`config.mk`:
```
export PLATFORM = asap7
export DESIGN_NAME = apb_if
export DESIGN_NICKNAME = d
export VERILOG_FILES = /design/src/rtl/apb_if.sv
export SDC_FILE = /design/constraint.sdc
export NUM_CORES = 1
export LEC_CHECK = 0
export ABC_AREA = 1
export BUFFER_PORTS_ARGS = -buffer_cell BUFx3_ASAP7_75t_R
export CORE_MARGIN = 1
export CORE_UTILIZATION = 28
export CORNER = BC
export DETAILED_ROUTE_END_ITERATION = 12
export GPL_TIMING_DRIVEN = 0
export HOLD_SLACK_MARGIN = 3.0
export PLACE_DENSITY_LB_ADDON = 0.2
export SLEW_MARGIN = 0
export SYNTH_ARGS = -nofsm -noshare
export SYNTH_HDL_FRONTEND = slang
export SYNTH_SLANG_ARGS = --single-unit
export TNS_END_PERCENT = 5
```
`constraint.sdc`:
```
# times in ps, capacitances in fF
create_clock -name PCLK -period 80 [get_ports PCLK]
set_input_delay 8 -clock PCLK [delete_from_list [all_inputs] [get_ports PCLK]]
set_output_delay 8 -clock PCLK [all_outputs]
set_load 0.5 [all_outputs]
```
`src/rtl/apb_if.sv`:
```
// ---------------------------------------------------------------------------
// apb_if -- APB3-style slave front end for the GPIO core.
//
// Turns zero-wait-state APB transfers into a single-cycle register interface:
// one write strobe per transfer, combinational address/data passthrough, and
// zero-latency read data. It also forwards the core interrupt (registered) and
// supplies the core clock and its active-high reset.
//
// Ports
//   PCLK        in   system clock, all state on rising edge
//   PRESETn     in   synchronous active-low reset
//   PSEL        in   APB select
//   PENABLE     in   APB enable (access phase)
//   PWRITE      in   1 = write, 0 = read
//   PWDATA      in   APB write data
//   PADDR       in   APB address
//   gpio_dat_o  in   read data from GPIO core
//   gpio_int_o  in   level interrupt from GPIO core
//   PREADY      out  transfer complete (high throughout every access cycle)
//   PRDATA      out  APB read data (zero outside read access cycles)
//   IRQ         out  gpio_int_o delayed by one PCLK
//   sys_clk     out  GPIO core clock (= PCLK)
//   sys_rst     out  GPIO core reset, active high (= ~PRESETn)
//   gpio_we     out  one-cycle write strobe to the GPIO core
//   gpio_addr   out  GPIO core address (= PADDR)
//   gpio_dat_i  out  GPIO core write data (= PWDATA)
// ---------------------------------------------------------------------------
module apb_if #(
  parameter int DATA_WIDTH = 32,
  parameter int ADDR_WIDTH = 32
) (
  input  logic                  PCLK,
  input  logic                  PRESETn,
  input  logic                  PSEL,
  input  logic                  PENABLE,
  input  logic                  PWRITE,
  input  logic [DATA_WIDTH-1:0] PWDATA,
  input  logic [ADDR_WIDTH-1:0] PADDR,
  input  logic [DATA_WIDTH-1:0] gpio_dat_o,
  input  logic                  gpio_int_o,
  output logic                  PREADY,
  output logic [DATA_WIDTH-1:0] PRDATA,
  output logic                  IRQ,
  output logic                  sys_clk,
  output logic                  sys_rst,
  output logic                  gpio_we,
  output logic [ADDR_WIDTH-1:0] gpio_addr,
  output logic [DATA_WIDTH-1:0] gpio_dat_i
);

  typedef enum logic [1:0] {
    IDLE   = 2'd0,
    SETUP  = 2'd1,
    ACCESS = 2'd2
  } state_e;

  state_e state_q, state_d;
  logic   irq_q;
  logic   access_phase;

  // State tracks the APB phase seen on the previous cycle; it is what lets the
  // write strobe fire only on the first access cycle that follows a SETUP.
  always_ff @(posedge PCLK) begin
    if (!PRESETn) begin
      state_q <= IDLE;
      irq_q   <= 1'b0;
    end else begin
      state_q <= state_d;
      irq_q   <= gpio_int_o;
    end
  end

  always_comb begin
    state_d      = IDLE;
    access_phase = PSEL & PENABLE & PRESETn;
    PREADY       = 1'b0;
    gpio_we      = 1'b0;
    PRDATA       = '0;

    // Next state is simply the phase decoded from the current bus inputs.
    if (PSEL) begin
      state_d = PENABLE ? ACCESS : SETUP;
    end

    if (access_phase) begin
      PREADY = 1'b1;
      // A held ACCESS (state ACCESS) or an ACCESS with no SETUP (state IDLE)
      // completes on the bus but must not re-trigger the core write.
      gpio_we = PWRITE & (state_q == SETUP);
      if (!PWRITE) begin
        PRDATA = gpio_dat_o;
      end
    end
  end

  assign IRQ        = irq_q;
  assign sys_clk    = PCLK;
  assign sys_rst    = ~PRESETn;
  assign gpio_addr  = PADDR;
  assign gpio_dat_i = PWDATA;

endmodule

```
# After elaboration in Yosys (flattened, before gate mapping)
# Index checks and enable logic that the tools add are counted.
[totals]
regBits = 3
latch_bits = 0
ramBits = 0
mem_bits_ro = 0
input_bits = 102
elab_cells = 13
n_memories = 0
[classes]
add_sub_neg = 0
multipliers = 0
div_mod_pow = 0
order_cmp = 0
eq_ne = 1
shift = 0
n_mux = 5
bitwise = 4
reduce_logical = 1
[ops]
columns = ["op", "count"]
rows = [
  ["32-bit two-way mux", 2],
  ["1-bit AND", 3],
  ["2-bit by 1-bit == test with 1-bit output, second input constant", 1],
  ["1-bit two-way mux", 2],
  ["2-bit two-way mux", 1],
  ["2-bit AND reduction", 1],
  ["1-bit inverter", 1],
]

# Depth between registers and ports, before layout
# Gate-level depths: netlist of the first run.
[depth]
ltp_word = 3
ltp_mapped = 4

==> reports/qor.csv, run 1 <==
metric,value,unit
outcome,"complete, but fails checks",
violations,negative setup slack,
hold_viol,0,
cts_tree,built,
min_path_type,in -> reg,
relSlewSlack,0.865,
worstPathArrival,114,ps
synth_fp_nets,252,
layout.cells.non_filler,352,
layout_common_cells,"137 x BUFx3, 77 x BUFx2, 32 x NAND2x1, 31 x NOR2x1, 7 x BUFx6f",
grt_usage,0.0750,
coreArea,45.9,um^2
worstSetupStartpointType,register,
overflow,0,
max_freq,8210,MHz
drtPass1Iterations,3,
antennaDiodeCount,0,
setup_tns,-596,ps
post-dp-hpwl,461,um
ant_nets,0,
area_delta_synth_final,115,%
grt_pass1_wl,739,um
start_util,0.284,
top_level_ports,203,
p_leak,19.3,nW
viasPerCell,4.65,
pwr-share-comb,0.539,
setup_violations,34,
place_congestion,0.522,
grt_setup_unrepaired,yes,
p_total,0.000625,W
cts.reportedPaths.clkPinSlew,7,ps
register_area,0.875,um^2
grt_pass1_vias,1780,
layout_commonest_cell,BUFx3,
period_needed,122,ps
maxCapViolCount,0,
seq_power_share,0.096,
finalWirelength,496,um
drive_gt1_frac,0.755,
crit_type,reg -> out,
crit_start,state_q[0],
power.density,22300,nW/um^2
fillCellCount,283,
worstPathRequired,72,ps
ys_seq_area_frac,0.0670,
drv_slew,0,
clkPwrFrac,0.365,
grt_max_degree,11,
portBuffers,138,
synth_area,13.1,um^2
internal_power,0.000458,W
p_switching,0.000167,W
end_kind,output port,
ys_ff_latch,3,
drc_errors,0,
fin_ws,-41.7,ps
worst_pin_slew,43.1,ps
min-delay-start,PENABLE,
cp_max_fo,1,
wl_per_cell,1.41,um
ys_types,13,
drt_iter0_drc,9,
die_area,78.0,um^2
place_ws,-23.4,ps
dieHeight,8.83,um
finalNetCount,405,
num_vias,1637,
rows,25,
dr_wl_m3,171,um
place_inst,338,
wl_m4,109,um
vdd_ir_drop_max,5.02,mV
multi_input_area,6.43,um^2
avgSynthCellArea,0.0871,um^2
yosys_warnings,1,
die_x,8.83,um
netSwitchingFraction,0.268,
min_period_over_period,1.52,
netlist_instances,150,
wl_m2,127,um
per-layer routing:
| metal | part of all wire | track usage |
|---|---|---|
| M7 | 0 | 0 |
| M2 | 0.26 | 0.117 |
| M5 | 0.17 | 0.0742 |
| M6 | 0 | 0.00259 |
| M4 | 0.22 | 0.0756 |
| M3 | 0.34 | 0.113 |
cell usage after synthesis:
library cell	n	area share
BUFx2	65	0.36
NAND2x1	32	0.21
NOR2x1	31	0.21
INVx1	6	0.020
BUFx3	3	0.020
BUFx6f	3	0.033
DFFHQNx1	3	0.067
NOR2x2	2	0.022
AND2x2	1	0.0067
AND3x1	1	0.0067
INVx2	1	0.0045
NAND3x1	1	0.012
NAND3x2	1	0.022
power groups by stage:
stage               Combinational (W)  Sequential, W  Clock [W]
finish                       0.000337      0.0000601   0.000228
global placement             0.000323      0.0000611  0.0000494
detailed placement           0.000324      0.0000611  0.0000494
floorplan                    0.000136      0.0000611  0.0000202
CTS                          0.000340      0.0000601   0.000229
global route                 0.000351      0.0000602   0.000243
critical path: stages (launching register included):
cell and delay [ps]:
DFFHQNx1 35, INVx1 9, NAND3x1 10, NOR2x1 8, BUFx3 15
repair_timing:
action,in CTS,in global routing
gates resized for setup,13,1
hold endpoints to repair,2,0
setup buffers,0,0
hold buffers,7,0
pin swaps,1,0
endpoints found under the setup margin,36,36
registers in the layout (all words and copies together), names as in the netlist:
| name | count |
|---|---|
| IRQ | 1 |
| state_q | 2 |
worst paths after layout:
path | to | cells past startpoint
max | gpio_we | 4
min | state_q[0] | 5
cell type report:
class	count	area share
sequential	3	0.0312
timing repair buffer	144	0.455
tap	50	0.0519
clock buffer	8	0.0218
inverter	7	0.0114
buffer	71	0.199
multi-input combinational	69	0.229
cell families after synthesis:
logic type    share of synthesized area
buf+inv                           0.441
flops                            0.0670
simple gates                      0.492
metrics by stage:
stage	hold WS, ps	instance area, um^2	utilization
global route	6.70	28.1	0.611
global placement	21.1	26.6	0.579
detailed placement	21.2	26.6	0.579
CTS	7.22	28.1	0.611
finish	7.47	28.1	0.611
floorplan	8.00	13.1	-
(Power assumes the default switching activity.)
==> inputs of run 2 (changes only) <==
RECOVER_POWER = 50   (was not set)
==> run 2 against run 1 <==
Critical path depth did not move; clock power is essentially flat; via count is 0.61% higher; flip-flop and latch count did not move; fmax barely moved; setup slack hardly changed; total power is 2.3% lower; the run still ends with negative setup slack unresolved; count of clock-buffer cells in the layout unchanged; utilization down 1.1 points; cell count unchanged; sequential share of layout area rose by 0.056 points; wire length increased by 0.20%.
==> reports/qor.csv, run 2 (synthesis results as in run 1) <==
metric,value,unit
drv_slew,0,
antennaDiodeCount,0,
maxCapViolCount,0,
p_leak,18.5,nW
coreArea,45.9,um^2
hold_viol,0,
min_period_over_period,1.52,
finalNetCount,405,
start_util,0.284,
cts_tree,built,
dieHeight,8.83,um
drtPass1Iterations,3,
place_congestion,0.522,
cp_max_fo,1,
min_path_type,in -> reg,
power.density,22100,nW/um^2
layout.cells.non_filler,352,
area_delta_synth_final,111,%
p_total,0.000611,W
grt_setup_unrepaired,yes,
worst_pin_slew,43.0,ps
clkPwrFrac,0.373,
period_needed,122,ps
relSlewSlack,0.866,
vdd_ir_drop_max,5.00,mV
netSwitchingFraction,0.271,
grt_pass1_wl,739,um
drc_errors,0,
postCtsSetupBuffers,0,
layout_common_cells,"111 x BUFx2, 103 x BUFx3, 32 x NAND2x1, 31 x NOR2x1, 7 x BUFx6f",
worstPathArrival,114,ps
post-dp-hpwl,461,um
viasPerCell,4.68,
internal_power,0.000445,W
ant_nets,0,
overflow,0,
portBuffers,138,
violations,negative setup slack,
outcome,"complete, but fails checks",
wl_per_cell,1.41,um
grt_usage,0.0750,
num_vias,1647,
crit_type,reg -> out,
die_area,78.0,um^2
die_x,8.83,um
seq_power_share,0.098,
largest_reg_flops,2,
top_register,state_q,
finalWirelength,497,um
rows,25,
worstSetupStartpointType,register,
setup_violations,34,
layout_commonest_cell,BUFx2,
drt_iter0_drc,8,
pwr-share-comb,0.528,
cts.reportedPaths.clkPinSlew,7,ps
worstPathRequired,72,ps
drive_gt1_frac,0.755,
fin_ws,-41.7,ps
end_kind,output port,
grt_pass1_vias,1780,
place_inst,338,
grt_max_degree,11,
place_ws,-23.4,ps
max_freq,8210,MHz
top_level_ports,203,
p_switching,0.000166,W
[run 2: changes by cell type in the layout (fill, tap and decap cells not counted)]
cell,previous run,this run
BUFx3,137,103
BUFx2,77,111
[run 2: final cells by class]
type / instances / area [um^2]
fillers: 300 / 18.3
inverters: 7 / 0.321
repair buffers: 144 / 12.3
well taps: 50 / 1.46
flip-flops and latches: 3 / 0.875
multi-input cells: 69 / 6.43
plain buffers: 71 / 5.60
clock buffers: 8 / 0.612
[run 2: critical path, cell delays in order (launching register included)]
cell and delay [ps]:
DFFHQNx1 35, INVx1 9, NAND3x1 10, NOR2x1 8, BUFx3 15
[run 2: power groups by stage]
| stage | combinational (W) | clock (W) | sequential [W] |
|---|---|---|---|
| after floorplan | 0.000136 | 0.0000202 | 0.0000611 |
| after detailed placement | 0.000324 | 0.0000494 | 0.0000611 |
| after global placement | 0.000323 | 0.0000494 | 0.0000611 |
| after CTS | 0.000340 | 0.000229 | 0.0000601 |
| after global routing | 0.000337 | 0.000243 | 0.0000602 |
| final | 0.000323 | 0.000228 | 0.0000601 |
[run 2: path summary, 6_finish.rpt]
check | start | to | cells after the start
worst max-delay path | state_q[0] | gpio_we | 4
worst min-delay path | PENABLE | state_q[0] | 5
[run 2: what timing repair did]
action / in CTS / in global routing
gates resized for setup: 13 / 1
hold endpoints to repair: 2 / 0
hold buffers: 7 / 0
pin swaps: 1 / 0
endpoints found under the setup margin: 36 / 36
[run 2: per-stage QoR]
stage	area, um^2	utilization	TNS (ps)	hold WS [ps]
finish	27.6	0.601	-596	7.47
global route	27.6	0.601	-749	6.70
CTS	28.1	0.611	-622	7.22
detailed placement	26.6	0.579	-697	21.2
global placement	26.6	0.579	-670	21.1
floorplan	13.1	-	0	8.00
[run 2: metal layers]
metal,wire (um),global-route usage,part of all wire
M7,0,0,0
M6,0,0.00259,0
M5,88,0.0742,0.18
M4,111,0.0756,0.22
M3,170,0.113,0.34
M2,127,0.117,0.26
==> inputs of run 3 (changes only) <==
CORE_MARGIN = 2   (was 1)
==> run 3 against run 2 <==
Setup slack better by 0.43 ps; first-iteration DRC count grew to 2.8 times the previous value; cell count is 0.57% lower; flip-flop and latch count stayed put; sequential power hardly changed; the run still ends with negative setup slack unresolved; sequential share of layout area hardly changed.
==> reports/qor.csv, run 3 (synthesis results as in run 1) <==
metric,value,unit
outcome,"complete, but fails checks",
violations,negative setup slack,
portBuffers,138,
rows,24,
worstSetupStartpointType,register,
min-delay-start,PENABLE,
crit_end,gpio_we,
layout_commonest_cell,BUFx2,
power.density,22500,nW/um^2
start_util,0.299,
area_delta_synth_final,110,%
die_area,117,um^2
cts.reportedPaths.clkPinSlew,7,ps
grt_pass1_vias,1719,
drv_slew,0,
place_congestion,0.540,
coreArea,43.7,um^2
die_x,10.8,um
crit_slowest_cell,DFFHQNx1,
fin_ws,-41.3,ps
maxCapViolCount,0,
post-dp-hpwl,678,um
crit_chain,"INVx1, NAND3x1, NOR2x1, BUFx3",
top_level_ports,203,
wl_m4,169,um
crit_path_max_incr_delay,34,ps
p_total,0.000617,W
drtPass1Iterations,2,
dieHeight,10.8,um
max_freq,8240,MHz
hold_viol,0,
grt_usage,0.0700,
worstPathRequired,72,ps
largest_reg_flops,2,
finalNetCount,405,
end_kind,output port,
worstPathArrival,113,ps
finalWirelength,712,um
crit_start,state_q[0],
p_leak,18.5,nW
overflow,0,
wl_m2,172,um
period_needed,121,ps
crit_family,flip-flops,
drt_iter0_drc,22,
num_vias,1638,
cts_tree,built,
drc_errors,0,
setup_violations,35,
min_path_type,in -> reg,
fillCellCount,285,
layout_common_cells,"111 x BUFx2, 104 x BUFx3, 32 x NAND2x1, 31 x NOR2x1, 6 x BUFx6f",
place_inst,336,
drive_gt1_frac,0.758,
grt_pass1_wl,1020,um
vdd_ir_drop_max,5.25,mV
postCtsSetupBuffers,0,
crit_type,reg -> out,
grt_max_degree,11,
top_register,state_q,
whs,8.88,ps
layout.cells.non_filler,350,
viasPerCell,4.68,
cp.buffers_inverters,2,
setup_tns,-623,ps
cp_num_cells,4,
min_period_over_period,1.52,
wl_per_cell,2.03,um
antennaDiodeCount,0,
dr_wl_m3,237,um
ant_nets,0,
cp_max_fo,1,
worst_pin_slew,43.0,ps
relSlewSlack,0.866,
grt_setup_unrepaired,yes,
-- run 3: cell types whose count changed in the layout (fill, tap and decap cells not counted) --
cell and delta:
BUFx3 +1, BUFx6f -1, INVx1 -1, INVx2 +1
-- run 3: tightest hold or removal path, delay by kind of cell --
kind | cells | cell delay, ps
AND/OR/NAND/NOR | 1 | 10
buffers and inverters | 4 | 38
-- run 3: repair_timing --
action	4_1_cts	5_1_grt
resized for setup	12	1
hold buffers	7	0
pin swaps	1	1
cloned	0	0
hold endpoints to repair	2	0
endpoints found under the setup margin	36	36
-- run 3: power by group --
group	leakage (nW)	switching, W	internal (W)
registers	0.485	0.000000858	0.0000592
logic	17.5	0.000110	0.000216
clock network	0.457	0.0000622	0.000169
total	18.5	0.000173	0.000444
-- run 3: area by class of cell --
class	count	area (um^2)	share of cell area
Timing Repair Buffer	144	12.3	0.447
Clock buffer	8	0.612	0.0223
Inverter	7	0.335	0.0122
Sequential cell	3	0.875	0.0318
Tap cell	48	1.40	0.0509
Buffer	71	5.54	0.202
Multi-Input combinational cell	69	6.43	0.234
-- run 3: how the worst min path moves through the flow --
stage | endpoint | slack (ps) | cells past startpoint
floorplan | state_q[0] | 8 | 1
global placement | IRQ | 21 | 2
detailed placement | IRQ | 21 | 2
CTS | state_q[0] | 8 | 5
global route | state_q[0] | 9 | 5
finish | state_q[0] | 9 | 5
-- run 3: metrics by stage --
step / util / instance area, um^2 / setup slack (ps)
final: 0.628 / 27.5 / -41.3
after global routing: 0.628 / 27.5 / -46.1
after CTS: 0.639 / 28.0 / -42.5
after detailed placement: 0.607 / 26.5 / -23.2
after global placement: 0.607 / 26.5 / -23.0
after floorplan: - / 13.1 / 11.6
-- run 3: routing by layer --
layer | track usage | vias up | part of all wire
M1 | - | 677 | -
M2 | 0.0874 | 621 | 0.24
M3 | 0.101 | 229 | 0.33
M4 | 0.0946 | 111 | 0.24
M5 | 0.0774 | 0 | 0.19
M6 | 0 | 0 | 0
M7 | 0 | - | 0
